==> src/rtl/ready_out_handshake_pkg.sv <==
// Shared types and default sizing for the picoNISC output-side handshake generator.
package ready_out_pkg;

  localparam int RO_DATA_W    = 16;
  localparam int RO_HOLD_BITS = 4;

  typedef enum logic [1:0] {IDLE, HOLD, WAIT_ACK, GAP} ro_state_t;

endpackage

==> src/rtl/ready_out_handshake_if.sv <==
// Bundles the CPU strobe/data, the external acknowledge and the handshake outputs.
interface ready_out_handshake_if
  import ready_out_pkg::*;
#(
  parameter int DATA_W = RO_DATA_W
);

  logic              wr;
  logic [DATA_W-1:0] wdata;
  logic              ack_in;
  logic [DATA_W-1:0] data_out;
  logic              ready_out;
  logic              busy;

  modport master (
    output wr,
    output wdata,
    output ack_in,
    input  data_out,
    input  ready_out,
    input  busy
  );

  modport slave (
    input  wr,
    input  wdata,
    input  ack_in,
    output data_out,
    output ready_out,
    output busy
  );

endinterface

==> src/rtl/ready_out_handshake_ack_sync.sv <==
// Brings the asynchronous acknowledge into the clk domain and flags its rising edge.
module ack_sync (
  input  logic clk,
  input  logic Reset,
  input  logic in,
  output logic rise
);

  logic r_s1;
  logic r_s2;
  logic r_s3;

  always_ff @(posedge clk) begin
    if (Reset) begin
      r_s1 <= 1'b0;
      r_s2 <= 1'b0;
      r_s3 <= 1'b0;
    end else begin
      r_s1 <= in;
      r_s2 <= r_s1;
      r_s3 <= r_s2;
    end
  end

  // s3 only delays s2, so a level held high produces a single rise
  assign rise = r_s2 & ~r_s3;

endmodule

==> src/rtl/ready_out_handshake.sv <==
// Output handshake: latches a CPU word, holds ready_out for a minimum time until acked, then a fixed gap.
module ready_out_handshake
  import ready_out_pkg::*;
#(
  parameter int DATA_W    = RO_DATA_W,
  parameter int HOLD_BITS = RO_HOLD_BITS
) (
  input logic                  clk,
  input logic                  Reset,
  ready_out_handshake_if.slave io_bus
);

  ro_state_t             r_state;
  ro_state_t             w_state_next;
  logic [HOLD_BITS-1:0]  r_count;
  logic [HOLD_BITS-1:0]  w_count_next;
  logic                  r_ack_seen;
  logic                  w_ack_seen_next;
  logic [DATA_W-1:0]     r_data;
  logic                  w_load;
  logic                  w_ack_rise;
  logic                  w_count_full;

  ack_sync u_ack_sync (
    .clk   (clk),
    .Reset (Reset),
    .in    (io_bus.ack_in),
    .rise  (w_ack_rise)
  );

  assign w_count_full = &r_count;

  always_comb begin
    w_state_next    = r_state;
    w_count_next    = r_count;
    w_ack_seen_next = r_ack_seen;
    w_load          = 1'b0;
    case (r_state)
      IDLE: begin
        if (io_bus.wr) begin
          w_load          = 1'b1;
          w_count_next    = '0;
          w_ack_seen_next = 1'b0;
          w_state_next    = HOLD;
        end
      end
      HOLD: begin
        w_count_next = r_count + 1'b1;
        if (w_ack_rise) begin
          w_ack_seen_next = 1'b1;
        end
        // An ack arriving on the very last hold cycle still counts
        if (w_count_full) begin
          w_count_next = '0;
          w_state_next = (r_ack_seen || w_ack_rise) ? GAP : WAIT_ACK;
        end
      end
      WAIT_ACK: begin
        if (w_ack_rise) begin
          w_count_next = '0;
          w_state_next = GAP;
        end
      end
      GAP: begin
        w_count_next = r_count + 1'b1;
        if (w_count_full) begin
          w_count_next = '0;
          w_state_next = IDLE;
        end
      end
      default: begin
        w_state_next = IDLE;
      end
    endcase
  end

  always_ff @(posedge clk) begin
    if (Reset) begin
      r_state    <= IDLE;
      r_count    <= '0;
      r_ack_seen <= 1'b0;
      r_data     <= '0;
    end else begin
      r_state    <= w_state_next;
      r_count    <= w_count_next;
      r_ack_seen <= w_ack_seen_next;
      if (w_load) begin
        r_data <= io_bus.wdata;
      end
    end
  end

  // Outputs decode the state register only, so wr/ack_in never reach them combinationally
  assign io_bus.ready_out = (r_state == HOLD) || (r_state == WAIT_ACK);
  assign io_bus.busy      = (r_state != IDLE);
  assign io_bus.data_out  = r_data;

endmodule
==> src/flat_wrapper.sv <==
// flat-port wrapper written by rule: the top's interface ports become plain ports
module ready_out_handshake_flat import ready_out_pkg::*;
#(
  parameter int DATA_W    = RO_DATA_W,
  parameter int HOLD_BITS = RO_HOLD_BITS
)
  (clk, Reset, io_bus_wr, io_bus_wdata, io_bus_ack_in, io_bus_data_out, io_bus_ready_out, io_bus_busy);
  ready_out_handshake_if #(.DATA_W(DATA_W)) io_bus_i ();
  input logic clk;
  input logic Reset;
  input wire logic [$bits(io_bus_i.wr)-1:0] io_bus_wr;
  input wire logic [$bits(io_bus_i.wdata)-1:0] io_bus_wdata;
  input wire logic [$bits(io_bus_i.ack_in)-1:0] io_bus_ack_in;
  output wire logic [$bits(io_bus_i.data_out)-1:0] io_bus_data_out;
  output wire logic [$bits(io_bus_i.ready_out)-1:0] io_bus_ready_out;
  output wire logic [$bits(io_bus_i.busy)-1:0] io_bus_busy;
  assign io_bus_i.wr = io_bus_wr;
  assign io_bus_i.wdata = io_bus_wdata;
  assign io_bus_i.ack_in = io_bus_ack_in;
  assign io_bus_data_out = io_bus_i.data_out;
  assign io_bus_ready_out = io_bus_i.ready_out;
  assign io_bus_busy = io_bus_i.busy;
  ready_out_handshake #(.DATA_W(DATA_W), .HOLD_BITS(HOLD_BITS)) u_core (.clk(clk), .Reset(Reset), .io_bus(io_bus_i));
endmodule
==> config.mk <==
export PLATFORM = asap7
export DESIGN_NAME = ready_out_handshake_flat
export DESIGN_NICKNAME = d
export VERILOG_FILES = /design/src/rtl/ready_out_handshake_pkg.sv /design/src/rtl/ready_out_handshake_if.sv /design/src/rtl/ready_out_handshake_ack_sync.sv /design/src/rtl/ready_out_handshake.sv /design/src/flat_wrapper.sv
export SDC_FILE = /design/constraint.sdc
export NUM_CORES = 1
export LEC_CHECK = 0
export ABC_CLOCK_PERIOD_IN_PS = 370
export CORE_MARGIN = 0.5
export CORE_UTILIZATION = 40
export CORNER = TC
export CTS_CLUSTER_DIAMETER = 8
export DETAILED_ROUTE_END_ITERATION = 16
export DONT_BUFFER_PORTS = 1
export GPL_ROUTABILITY_DRIVEN = 0
export PLACE_DENSITY_LB_ADDON = 0.2
export SLEW_MARGIN = 40
export SYNTH_ARGS = -nofsm -noshare
export SYNTH_HDL_FRONTEND = slang
export SYNTH_SLANG_ARGS = --single-unit
export TNS_END_PERCENT = 10
==> constraint.sdc <==
# times in ps, capacitances in fF
create_clock -name clk -period 370 [get_ports clk]
set_input_delay 0 -clock clk [delete_from_list [all_inputs] [get_ports clk]]
set_output_delay 0 -clock clk [all_outputs]
set_load 3 [all_outputs]
==> run summary, run 1 <==
The run finished with clean final reports. The xor-xnor portion of the synthesized cell area was 0.0399; the footprint of the flip-flops and latches was 7.58 µm². The share of the synthesized area in compound gates (AO/OA/AOI/OAI) was 0.187. By startpoint and endpoint, the worst setup path is classified as reg2reg. The die height is 7.34 µm, and the maximum fanout count along the critical path is 33. The upper clock frequency limit came out at 3.64 GHz.

The number of buffer cells added on primary ports was 0. TritonCTS built the clock tree. The combined global-route utilization of all metal layers was 0.0680. The worst setup path is captured at a flip-flop. The required time at the worst-slack endpoint is 411 ps.

The share of the cycle needed by the critical path after routing works out to 0.742. The run gives 1,231 as the number of global-route vias before repair. The capturing point of the worst reg2reg path was u_core.io_bus.data_out[7].

For hold timing, the worst endpoint is u_core.io_bus.data_out[1]. Pin placement for this block handled 38 I/O pins. The tightest min-delay check is of the in2reg type. Post-CTS timing repair inserted 0 buffers for setup. The slowest stage of the critical path is the DFFHQNx1_ASAP7_75t_R cell. The total nets after synthesis is 138, and the number of nets in the layout is 196. The run gives 278 µm as the routed wire length. Counting I/O delays and the setup requirement, the final critical path takes 275 ps. Setup violations remaining at the end of the flow were counted as 0. The number of warnings issued by yosys came out at 1.

The area overhead of the layout relative to synthesis is 31.5%. TritonCTS created 3 clock buffers. The worst setup path is launched from a flip-flop.

The adder and majority gate portion of the synthesized area is 0, and the transition time at the pin with the least slew margin is 138 ps. The number of gates resized after CTS was 0. The tools report the sequential fraction of the synthesis area as 0.471.

Switching fraction of total power: 0.284. The multi-input combinational cells in the finished layout cover a total of 6.49 µm². For the worst vdd rail ir drop, the log shows 2.63 mV. The tools report the share of power burned in the clock network as 0.220. The die span in x was 7.34 µm; the switching power was 0.0458 mW. The repair_antennas step left the layout with diodes totalling 0.

The first-pass detailed-route iteration total was 2. For this run, the leading register cell type out of synthesis is DFFHQNx1_ASAP7_75t_R. DFFHQNx1_ASAP7_75t_R is the most common cell in the netlist. The flip-flop and latch count after synthesis is 26. Counting distinct cell types in the post-synthesis netlist gives 23. The total of max-cap violations is 0, and the setup TNS after final layout is 0 ps.

Setup repair after global routing left no endpoint under its margin. The tools report the internal power summed over all cells as 0.116 mW. In this run the deepest clock path goes through 2 buffers. The fraction of post-synthesis cell area in the top cell type by area was 0.471; the worst clock skew on the final layout was 4.91 ps. Once detailed placement completed, the half-perimeter wirelength came to 166 µm. H-tree depth reported by CTS: 1. The signal on the critical path passes through NAND2x2 -> OR2x2 -> OA211x2 -> BUFx2. The tools report the final-layout worst hold slack as 6.03 ps. The initial core utilization came out at 0.413. Total chip power: 0.162 mW. By area, the combinational part of the netlist is dominated by compound AO/OA/AOI/OAI gates. The tools report the final-report max-slew violation count as 0. For the remaining number of nets flagged by the antenna check after routing, the log shows 0. The combinational share of power is 0.208.

The post-synthesis cell area was 16.1 µm². The mean instance size in the synthesized netlist was 0.136 µm²; the first-pass GRT wire length was 457 µm. The run gives 315 ps as the arrival time at the worst endpoint.

Summed over all layers, the global routing overflow is 0. The fraction of final layout cells sized beyond drive strength 1 was 0.531; the sequential fraction of design power was 0.572. The placeable core region came out at 38.9 µm². The fraction of the mapped netlist area in simple logic gates is 0.177, and the logic depth of the worst register-to-register path is 4. The worst hold path cell count works out to 4.

Entering global routing, the biggest net connects 34 pins. The startpoint identified for the worst register-to-register timing path is u_core.r_state[1]. The worst hold path begins at io_bus_wdata[1]. After synthesis, the cell types taking the most area are DFFHQNx1_ASAP7_75t_R (47%), OA211x2_ASAP7_75t_R (13%), NAND2x1_ASAP7_75t_R (9.8%).

The commonest cells after synthesis are DFFHQNx1_ASAP7_75t_R (26), INVx1_ASAP7_75t_R (23), NAND2x1_ASAP7_75t_R (18), OA211x2_ASAP7_75t_R (18), NOR2x1_ASAP7_75t_R (4). Clock-pin slew was measured on the worst setup and hold paths at 46 ps. Counting every instance in the synthesized netlist gives 118. The total power per unit cell area is 7640 nW/µm², and the source-to-sink clock delay at the later pin of the worst-skew pair is 50 ps. Setup slack on the worst reg-to-reg path comes out at 95 ps. The tools report the headroom to the max-slew limit as 0.569. The iteration-0 DRC count of the detailed router is 30.

The tree is rooted in a BUFx2_ASAP7_75t_R. The run gives 0 as the number of remaining DRC errors. The total vias in the final route was 1,149; the proportion of synthesized flip-flops having asynchronous set or reset was 0. The floorplan step defined a die boundary enclosing 53.9 µm². The initialized floorplan defines 23 standard-cell rows.

The hold violation count in the final report is 0, and the delay of the slowest critical-path stage is 89 ps. Dividing the detail-routed wire length by the instance count gives 1.26 µm. Cell taking the most area after synthesis: DFFHQNx1_ASAP7_75t_R.

For this design the static power due to leakage is 17.2 nW. The total of fill cells in the finished design is 209, and the number of vias per cell is 5.20. For this design, the sink count on the clock tree is 26.
critical path, delay by kind of cell, from the launching register on:
| family | cells | cell delay, ps |
|---|---|---|
| AO/OA/AOI/OAI | 1 | 49 |
| buffers and inverters | 1 | 19 |
| flip-flops | 1 | 89 |
| AND/OR/NAND/NOR | 2 | 99 |
metrics by stage:
| step | utilization | instance area, µm² | worst slack, ps | std cells |
|---|---|---|---|---|
| 2_1_floorplan | - | 16.1 | 158 | 118 |
| 3_3_place_gp | 0.422 | 16.4 | 125 | 156 |
| 3_5_place_dp | 0.422 | 16.4 | 122 | 156 |
| 4_1_cts | 0.544 | 21.2 | 100 | 221 |
| 5_1_grt | 0.544 | 21.2 | 89.3 | 221 |
| 6_report | 0.544 | 21.2 | 95.5 | 221 |
sequential cells by signal (all words and copies together) (netlist names):
name	cells
u_core.io_bus.data_out	16
u_core.r_ack_seen	1
u_core.r_count	4
u_core.r_state	2
u_core.u_ack_sync.r_s2	1
u_core.u_ack_sync.r_s3	1
u_core.u_ack_sync.r_s1	1
layout make-up:
class                           count  area share
Sequential cell                    26       0.358
Tap cell                           46      0.0634
Multi-Input combinational cell     61       0.307
Clock inverter                      1     0.00345
Clock buffer                        3      0.0103
Timing Repair Buffer               61       0.210
Inverter                           23      0.0476
worst max path at each step:
stage | start | endpoint | slack, ps
after floorplan | u_core.r_count[0] | u_core.r_state[1] | 158
after global placement | u_core.r_state[1] | u_core.io_bus.data_out[3] | 125
after detailed placement | u_core.r_state[1] | u_core.io_bus.data_out[3] | 122
after CTS | u_core.r_state[1] | u_core.io_bus.data_out[7] | 100
after global routing | u_core.r_state[1] | u_core.io_bus.data_out[7] | 89
final | u_core.r_state[1] | u_core.io_bus.data_out[7] | 95
power groups by stage:
stage	clock, mW	sequential (mW)	combinational (mW)
after detailed placement	0	0.0960	0.0210
after global routing	0.0382	0.0928	0.0351
after CTS	0.0368	0.0924	0.0334
final	0.0355	0.0924	0.0336
after global placement	0	0.0960	0.0208
after floorplan	0	0.0956	0.0229
layer usage:
metal | wire, µm | track usage | vias up
M7 | 0 | 0 | -
M6 | 0 | 0 | 0
M5 | 12 | 0.0190 | 0
M4 | 15 | 0.0155 | 24
M3 | 143 | 0.153 | 42
M2 | 107 | 0.140 | 592
M1 | - | - | 491
logic make-up after synthesis:
logic type	count (synthesis)
simple gates	31
flops	26
buf+inv	31
xor+xnor	4
compound gates	26
layout by cell type, fill, tap and decap left out:
master,count
AO32x1_ASAP7_75t_R,3
XOR2x2_ASAP7_75t_R,3
AND3x1_ASAP7_75t_R,1
NAND2x2_ASAP7_75t_R,1
AND2x2_ASAP7_75t_R,3
DFFHQNx1_ASAP7_75t_R,26
OAI21x1_ASAP7_75t_R,1
OR2x2_ASAP7_75t_R,1
BUFx2_ASAP7_75t_R,64
INVx1_ASAP7_75t_R,23
NOR3x1_ASAP7_75t_R,1
NAND2x1_ASAP7_75t_R,18
AO22x1_ASAP7_75t_R,1
OA211x2_ASAP7_75t_R,18
NOR2x1_ASAP7_75t_R,4
AOI21x1_ASAP7_75t_R,1
INVx3_ASAP7_75t_R,1
XNOR2x2_ASAP7_75t_R,1
OR3x1_ASAP7_75t_R,2
OA21x2_ASAP7_75t_R,1
AO21x1_ASAP7_75t_R,1
what timing repair did:
item	CTS	global route
endpoints found under the setup margin	0	0
endpoints found under the hold margin	24	0
hold buffers	61	0
(Power assumes the default switching activity.)
==> run 2, diff against run 1 <==
--- a/config.mk
+++ b/config.mk
@@ -5,7 +5,7 @@
 export SDC_FILE = /design/constraint.sdc
 export NUM_CORES = 1
 export LEC_CHECK = 0
-export ABC_CLOCK_PERIOD_IN_PS = 370
+export ABC_CLOCK_PERIOD_IN_PS = 237
 export CORE_MARGIN = 0.5
 export CORE_UTILIZATION = 40
 export CORNER = TC
==> constraint.sdc (replaced) <==
# times in ps, capacitances in fF
create_clock -name clk -period 237 [get_ports clk]
set_input_delay 0 -clock clk [delete_from_list [all_inputs] [get_ports clk]]
set_output_delay 0 -clock clk [all_outputs]
set_load 3 [all_outputs]
==> run 2 against run 1 <==
- sequential cell count is the same
- sequential power grew 55%
- critical path depth grew 2
- setup slack lost 78 ps
- global-route usage grew 0.37 points
- via count grew 5.6%
- critical path type unchanged
==> run summary, run 2 (same netlist as run 1, synthesis figures left out) <==
After detailed routing, the number of vias per cell comes to 5.34. The iteration-0 DRC count of the detailed router was 42; the average wire length per cell after detail routing was 1.23 µm. Summing over every cut layer, the via total after detailed routing is 1,213. Along the worst path, the maximum fanout reaches 20.

The fraction of final layout cells sized beyond drive strength 1 was 0.547. The logs give 99 µm for the total routed wire length on the M2 layer and 0 for the post-cts sizing count. The number of I/O pins is 38. STA classifies the critical path startpoint as a flip-flop.

Registers take 7.58 µm². The source-to-sink clock delay at the later pin of the worst-skew pair was 50 ps; the total power per unit cell area was 11,900 nW/µm². Setup repair after global routing left no endpoint under its margin. The tools report the number of nets in the layout as 202. The kind of path behind the tightest hold check was in2reg. STA classifies the critical path endpoint as a flip-flop. The tools report the arrival time at the worst endpoint as 261 ps. The flow ran to the end, and the final reports show no timing, DRC or antenna violations.

Traced cell by cell, the critical path runs through NAND2x2 -> OR2x2 -> BUFx3 -> NAND2x1 -> OA211x2 -> BUFx2. The first global-routing pass estimated 470 µm of wire. In this run the static leakage power is 18.1 nW. The tree built by TritonCTS fans out to 26 sinks. The tools report the area used by multi-input combinational logic as 6.49 µm². The number of setup violations in the final report was 0.

The headroom to the max-slew limit is 0.596, and the floorplan row count is 23. 0 antenna diodes ended up in the layout. Together, buffers and inverters on the worst path number 2. In the routed design, unresolved DRC markers number 0.

Summed over all nets, wire length on M3 after detailed routing comes to 140 µm. The flip-flop count of the largest register after layout was 16; the number of buffer cells added on primary ports was 0. In this run, CTS created clock tree buffers numbering 3.

No sink is reached through more buffers than the 2 on the longest clock path. The routed wire length is 280 µm, and the first-pass detailed-route iteration total is 3. The overall die area was 53.9 µm². After detailed routing, the M4 layer carries 22 µm of wire.

Power comes to 0.258 mW. For this run, the top clock speed supported by timing is 4.55 GHz. TritonCTS built the clock tree. The root buffer cell chosen for the clock tree is BUFx2_ASAP7_75t_R. The run gives 0 as the final-report max-slew violation count. The share of the cycle needed by the critical path after routing is 0.927, and the die span in x is 7.34 µm. The library cells used most frequently in the layout, excluding fill and tap cells, are BUFx2_ASAP7_75t_R (64), DFFHQNx1_ASAP7_75t_R (26), INVx1_ASAP7_75t_R (23). Across the routed clock network, the largest skew measured is 3.38 ps. On the critical path, the stage with the largest delay is an instance of DFFHQNx1_ASAP7_75t_R. Entering global routing, the biggest net connects 23 pins. Fill cells in the final layout number 210. The run gives 165 µm as the post-detailed-placement half-perimeter wirelength. Summed over all layers, the global routing overflow is 0. The number of setup buffers added after CTS is 0. For the hold violation count in the final report, the log shows 0. The start-to-end type of the worst setup path was reg2reg. Across the run, the number of max-cap violations was 0.

The run gives 0 as the remaining number of nets flagged by the antenna check after routing. The tools report the initial core utilization as 0.413. VDD sags by at most 3.39 mV.

The most common cell after layout, fill and taps aside was BUFx2_ASAP7_75t_R. The area overhead of the layout relative to synthesis works out to 35.1%. For the combined global-route utilization of all metal layers, the log shows 0.0717. At the pin with the least slew margin, the transition time is 129 ps.

After layout, the minimum clock period comes to 220 ps. For the required time at the worst-slack endpoint, the log shows 278 ps. The clock-pin slew reported for the worst setup and hold paths after clock tree synthesis was 44 ps.

The floorplan step set the die height to 7.34 µm. The delay of the slowest critical-path stage came out at 70 ps. The H-tree depth reported by CTS came out at 1.

In this run the standard cell core region covers 38.9 µm². For the number of global-route vias before repair, the log shows 1,213. Among cell families on the critical path, the largest total delay comes from flip-flops. The tools report the setup TNS after final layout as 0 ps.
-- run 2: cell types whose count changed in the layout (fill, tap and decap cells not counted) --
cell	delta
BUFx3_ASAP7_75t_R	+6
INVx3_ASAP7_75t_R	-1
BUFx4f_ASAP7_75t_R	+1
-- run 2: final timing paths --
check / from / to / slack [ps] / cells past startpoint
setup / recovery: u_core.r_state[1] / u_core.io_bus.data_out[0] / 17 / 6
hold / removal: io_bus_wdata[5] / u_core.io_bus.data_out[5] / 6 / 4
setup reg to reg: u_core.r_state[1] / u_core.io_bus.data_out[0] / 17 / 6
hold reg to reg: u_core.u_ack_sync.r_s1 / u_core.u_ack_sync.r_s2 / 65 / 2
-- run 2: stage by stage --
stage	worst slack [ps]	hold slack, ps	instances	cell area (µm²)	utilization
2_1_floorplan	25.3	6.05	118	16.1	-
3_3_place_gp	29.5	-4.13	162	16.9	0.436
3_5_place_dp	27.4	-3.96	162	16.9	0.436
4_1_cts	20.0	5.14	227	21.7	0.558
5_1_grt	10.6	4.02	227	21.7	0.558
6_report	17.2	6.42	227	21.7	0.558
-- run 2: cell type report --
class                           instances  area share
Inverter                               23      0.0463
Tap cell                               46      0.0617
Clock buffer                            4      0.0154
Timing Repair Buffer                   67       0.229
Multi-Input combinational cell         61       0.299
Sequential cell                        26       0.349
-- run 2: per-layer routing --
| metal | part of all wire | GRT usage |
|---|---|---|
| M2 | 0.35 | 0.146 |
| M3 | 0.50 | 0.149 |
| M4 | 0.079 | 0.0171 |
| M5 | 0.064 | 0.0371 |
| M6 | 0 | 0 |
| M7 | 0 | 0 |
-- run 2: power by group --
| group | internal, mW | switching, mW | total (mW) | leakage (nW) |
|---|---|---|---|---|
| sequential | 0.138 | 0.00529 | 0.143 | 5.85 |
| combinational | 0.0294 | 0.0262 | 0.0557 | 11.9 |
| clock | 0.0208 | 0.0389 | 0.0597 | 0.341 |
| total | 0.188 | 0.0704 | 0.258 | 18.1 |
-- run 2: repair_timing --
item,4_1_cts,5_1_grt
hold buffers,61,0
setup endpoints to repair,0,0
endpoints found under the hold margin,24,0
-- run 2: worst min-delay path: stages --
cell,delay (ps)
BUFx2_ASAP7_75t_R,15
BUFx2_ASAP7_75t_R,17
OA211x2_ASAP7_75t_R,29
BUFx2_ASAP7_75t_R,18
==> run 3, diff against run 2 <==
--- a/config.mk
+++ b/config.mk
@@ -10,6 +10,7 @@
 export CORE_UTILIZATION = 40
 export CORNER = TC
 export CTS_CLUSTER_DIAMETER = 8
+export CTS_CLUSTER_SIZE = 25
 export DETAILED_ROUTE_END_ITERATION = 16
 export DONT_BUFFER_PORTS = 1
 export GPL_ROUTABILITY_DRIVEN = 0
@@ -17,5 +18,7 @@
 export SLEW_MARGIN = 40
 export SYNTH_ARGS = -nofsm -noshare
 export SYNTH_HDL_FRONTEND = slang
+export SYNTH_HIERARCHICAL = 1
+export SYNTH_MINIMUM_KEEP_SIZE = 0
 export SYNTH_SLANG_ARGS = --single-unit
 export TNS_END_PERCENT = 10
==> constraint.sdc (replaced) <==
# times in ps, capacitances in fF
create_clock -name clk -period 237 [get_ports clk]
set_input_delay 59.25 -clock clk [delete_from_list [all_inputs] [get_ports clk]]
set_output_delay 59.25 -clock clk [all_outputs]
set_load 3 [all_outputs]
==> run 3 against run 2 <==
- sequential power is essentially flat
- cell count shrank 23%
- sequential share of layout area grew 6.7 points
- fmax shrank 6.2%
- critical endpoint is now io_bus_ready_out
- largest cell class unchanged
==> run summary, run 3 <==
The number of warnings issued by yosys is 34, and the total power per unit cell area is 13,200 nW/µm². The dominant delay contributor by cell family on the critical path was flip-flops. The pin count of the biggest net entering global routing came out at 33. Counting every sink on the clock net gives 26. The count of buffers added on input and output ports is 0.

Number of vias per cell: 5.62. The critical path goes through XOR2x2. In the final layout, flip-flops and latches occupy 7.61 µm². The number of remaining DRC errors was 0; the first-pass GRT wire length was 436 µm. The tools report the overall die area as 55.7 µm². Setup repair after global routing could not meet its margin everywhere. The first detailed-routing pass took 3 iterations.

Transition time at the pin with the least slew margin: 71.0 ps. For this design the static power due to leakage is 14.5 nW. The worst register-to-register path begins at u_core/r_state[0].

The most common cell in the synthesized netlist is DFFHQNx1_ASAP7_75t_R. The kind of end point of the critical path is an output pin. The hold violation count in the final report was 0. The initial core utilization is 0.422. Mean instance size in the synthesized netlist: 0.136 µm². The worst clock skew on the final layout was 5.40 ps.

The tools report the root buffer cell as BUFx2_ASAP7_75t_R. The final-report max-slew violation count came out at 0. In this run the critical register-to-register path is captured at u_core/r_state[1]. The initialized floorplan defines 23 standard-cell rows. For this run, the post-layout net count is 150. The largest total area in the synthesized netlist belongs to DFFHQNx1_ASAP7_75t_R.

After filler insertion, the fill cell instance count of the layout stands at 202. The arrival time at the worst endpoint was 175 ps; the fraction of the mapped netlist area in simple logic gates was 0.204. The total area inside the core boundary comes to 39.6 µm². IR analysis of the VDD net gives a maximum drop of 2.88 mV. The number of antenna cells inserted is 0.

The fraction of final layout cells sized beyond drive strength 1 is 0.310. The setup check on the worst reg-to-reg path leaves a slack of 25 ps. Once detail routing completed, the nets flagged for antenna violations numbered 0.

Counting along the longest clock path gives a buffer depth of 2. The total of max-cap violations is 0. Summed over all layers, the routed wires come to 256 µm. Adder and majority gate portion of the synthesized area: 0.

Ranked by total cell area, the synthesized netlist is headed by DFFHQNx1_ASAP7_75t_R (45%), OA211x2_ASAP7_75t_R (13%), NAND2x1_ASAP7_75t_R (10%). The flip-flop count of the largest register after layout was 16; the number of non-filler instances in the completed layout was 175. The logic depth of the worst register-to-register path works out to 4.

Counting instances, the worst hold path has a depth of 2. The library cells used most frequently in the layout, excluding fill and tap cells, are INVx1_ASAP7_75t_R (24), DFFHQNx1_ASAP7_75t_R (24), NAND2x1_ASAP7_75t_R (19), OA211x2_ASAP7_75t_R (19). Flip-flop and latch count after synthesis: 26.

The xor-xnor portion of the synthesized cell area was 0.0201; the number of cells produced by synthesis was 123. The number of setup violations in the final report was 0. Start-to-end type of the worst setup path: reg2out. The maximum fanout count along the critical path works out to 5.

The clock reaches the later pin of the worst-skew pair after 50 ps. The logic depth of the worst path, buffers included was 1. The die span in x came out at 7.46 µm. The die is 7.46 µm tall.

The proportion of synthesized flip-flops having asynchronous set or reset is 0. STA puts the critical path data required time at 178 ps. Counting the buffers created by CTS gives 3.

Launch point of the worst hold path: Reset. In this run, the number of DRC markers left after iteration 0 of detailed routing was 27. Counting instances in the post-synthesis netlist gives the leading cell types as DFFHQNx1_ASAP7_75t_R (26), INVx1_ASAP7_75t_R (24), NAND2x1_ASAP7_75t_R (19), OA211x2_ASAP7_75t_R (19), NOR2x1_ASAP7_75t_R (6).

The critical path contains buffers and inverters numbering 0 combined. The H-tree depth reported by CTS was 1. The share of the synthesized area in compound gates (AO/OA/AOI/OAI) is 0.199. The number of nets in the synthesized netlist is 143. The average wire length per cell after detail routing was 1.46 µm. The worst setup path is launched from a flip-flop. The sequential fraction of the synthesis area was 0.454; the cell area reported after detailed placement was 17.5 µm². 38 I/O pins were placed. In this run the cell area of the synthesized design comes to 16.7 µm². The wire-length estimate of the detail-placed layout is 183 µm. Derived from the worst setup path, the maximum achievable clock frequency is 4.27 GHz. The run gives 166 as the total placed cells including tap cells. The delay of the slowest critical-path stage works out to 78 ps. On the critical path, the stage with the largest delay is an instance of DFFHQNx2_ASAP7_75t_R. For the headroom to the max-slew limit, the log shows 0.778.

Across all layers, the routed design uses 984 vias. The run finished with clean final reports. Kind of path behind the tightest hold check: in2reg. The multi-input combinational cells in the finished layout cover a total of 7.07 µm².

The clock-pin slew reported for the worst setup and hold paths after clock tree synthesis works out to 44 ps. For this run, the leading register cell type out of synthesis is DFFHQNx1_ASAP7_75t_R. The area overhead of the layout relative to synthesis is 9.52%, and the overall overflow remaining after global route is 0. The finished cells cover 18.3 µm². The run gives 996 as the number of global-route vias before repair. TritonCTS built the clock tree. After layout, the minimum clock period comes to 234 ps. The main combinational cell family by area after synthesis is simple AND/OR/NAND/NOR gates.

The number of different library cells used by synthesis comes to 23. The combined global-route utilization of all metal layers was 0.0610; the share of the cycle needed by the critical path after routing was 0.988. The worst hold path terminates at u_core/u_ack_sync/r_s1. The fraction of post-synthesis cell area in the top cell type by area was 0.454.
-- run 3: cell count changes in the layout (fill, tap and decap cells not counted), moves of 3 or more --
cell,change
BUFx2_ASAP7_75t_R,-59
AO21x1_ASAP7_75t_R,+4
AND2x2_ASAP7_75t_R,-3
AND2x4_ASAP7_75t_R,+3
AO32x1_ASAP7_75t_R,-3
-- run 3: stage by stage --
step	TNS, ps	worst slack, ps	hold WS (ps)	total power [mW]	utilization
2_1_floorplan	0	58.2	47.7	0.185	-
3_3_place_gp	0	38.5	48.7	0.185	0.443
3_5_place_dp	0	37.8	48.9	0.185	0.443
4_1_cts	0	1.17	5.45	0.243	0.462
5_1_grt	-3.55	-3.55	3.93	0.248	0.462
6_report	0	2.82	7.23	0.241	0.462
-- run 3: report_power, final --
group,switching [mW],internal [mW],total [mW]
logic,0.0215,0.0162,0.0377
clock network,0.0382,0.0208,0.0590
registers,0.00635,0.138,0.144
total,0.0661,0.175,0.241
-- run 3: worst register-to-register path, delay by kind of cell, from the launching register on --
kind	cells	stage delay (ps)
xor+xnor	1	19
simple gates	2	76
buf+inv	1	28
flops	1	78
-- run 3: area by class of cell --
type	instances	area share
sequential	26	0.416
multi-input combinational	65	0.387
tap	46	0.0734
inverter	25	0.0606
timing repair buffer	9	0.0447
clock buffer	4	0.0183
-- run 3: metal layers --
metal | GRT usage | part of all wire | vias to the layer above | routed length [µm]
M1 | - | - | 406 | -
M2 | 0.131 | 0.38 | 497 | 97
M3 | 0.109 | 0.48 | 57 | 123
M4 | 0.0288 | 0.070 | 24 | 18
M5 | 0.0334 | 0.066 | 0 | 17
M6 | 0 | 0 | 0 | 0
M7 | 0 | 0 | - | 0
-- run 3: worst max-delay path by stage --
stage | start | to | slack [ps]
global placement | u_core/r_state[0] | u_core/r_state[1] | 38
finish | u_core/r_state[0] | io_bus_ready_out | 3
global route | u_core/r_state[0] | io_bus_ready_out | -4
CTS | u_core/r_state[0] | io_bus_ready_out | 1
detailed placement | u_core/r_state[0] | u_core/io_bus.data_out[5] | 38
floorplan | u_core/r_state[0] | u_core/r_state[1] | 58
-- run 3: logic make-up after synthesis --
logic type      after synthesis
simple gates                 34
flops                        26
buf+inv                      32
compound gates               29
xor+xnor                      2
-- run 3: repair_timing --
action | in CTS | in global routing
setup buffers | 3 | 0
hold buffers | 2 | 0
setup endpoints to repair | 2 | 1
resized for setup | 2 | 0
hold endpoints to repair | 5 | 0
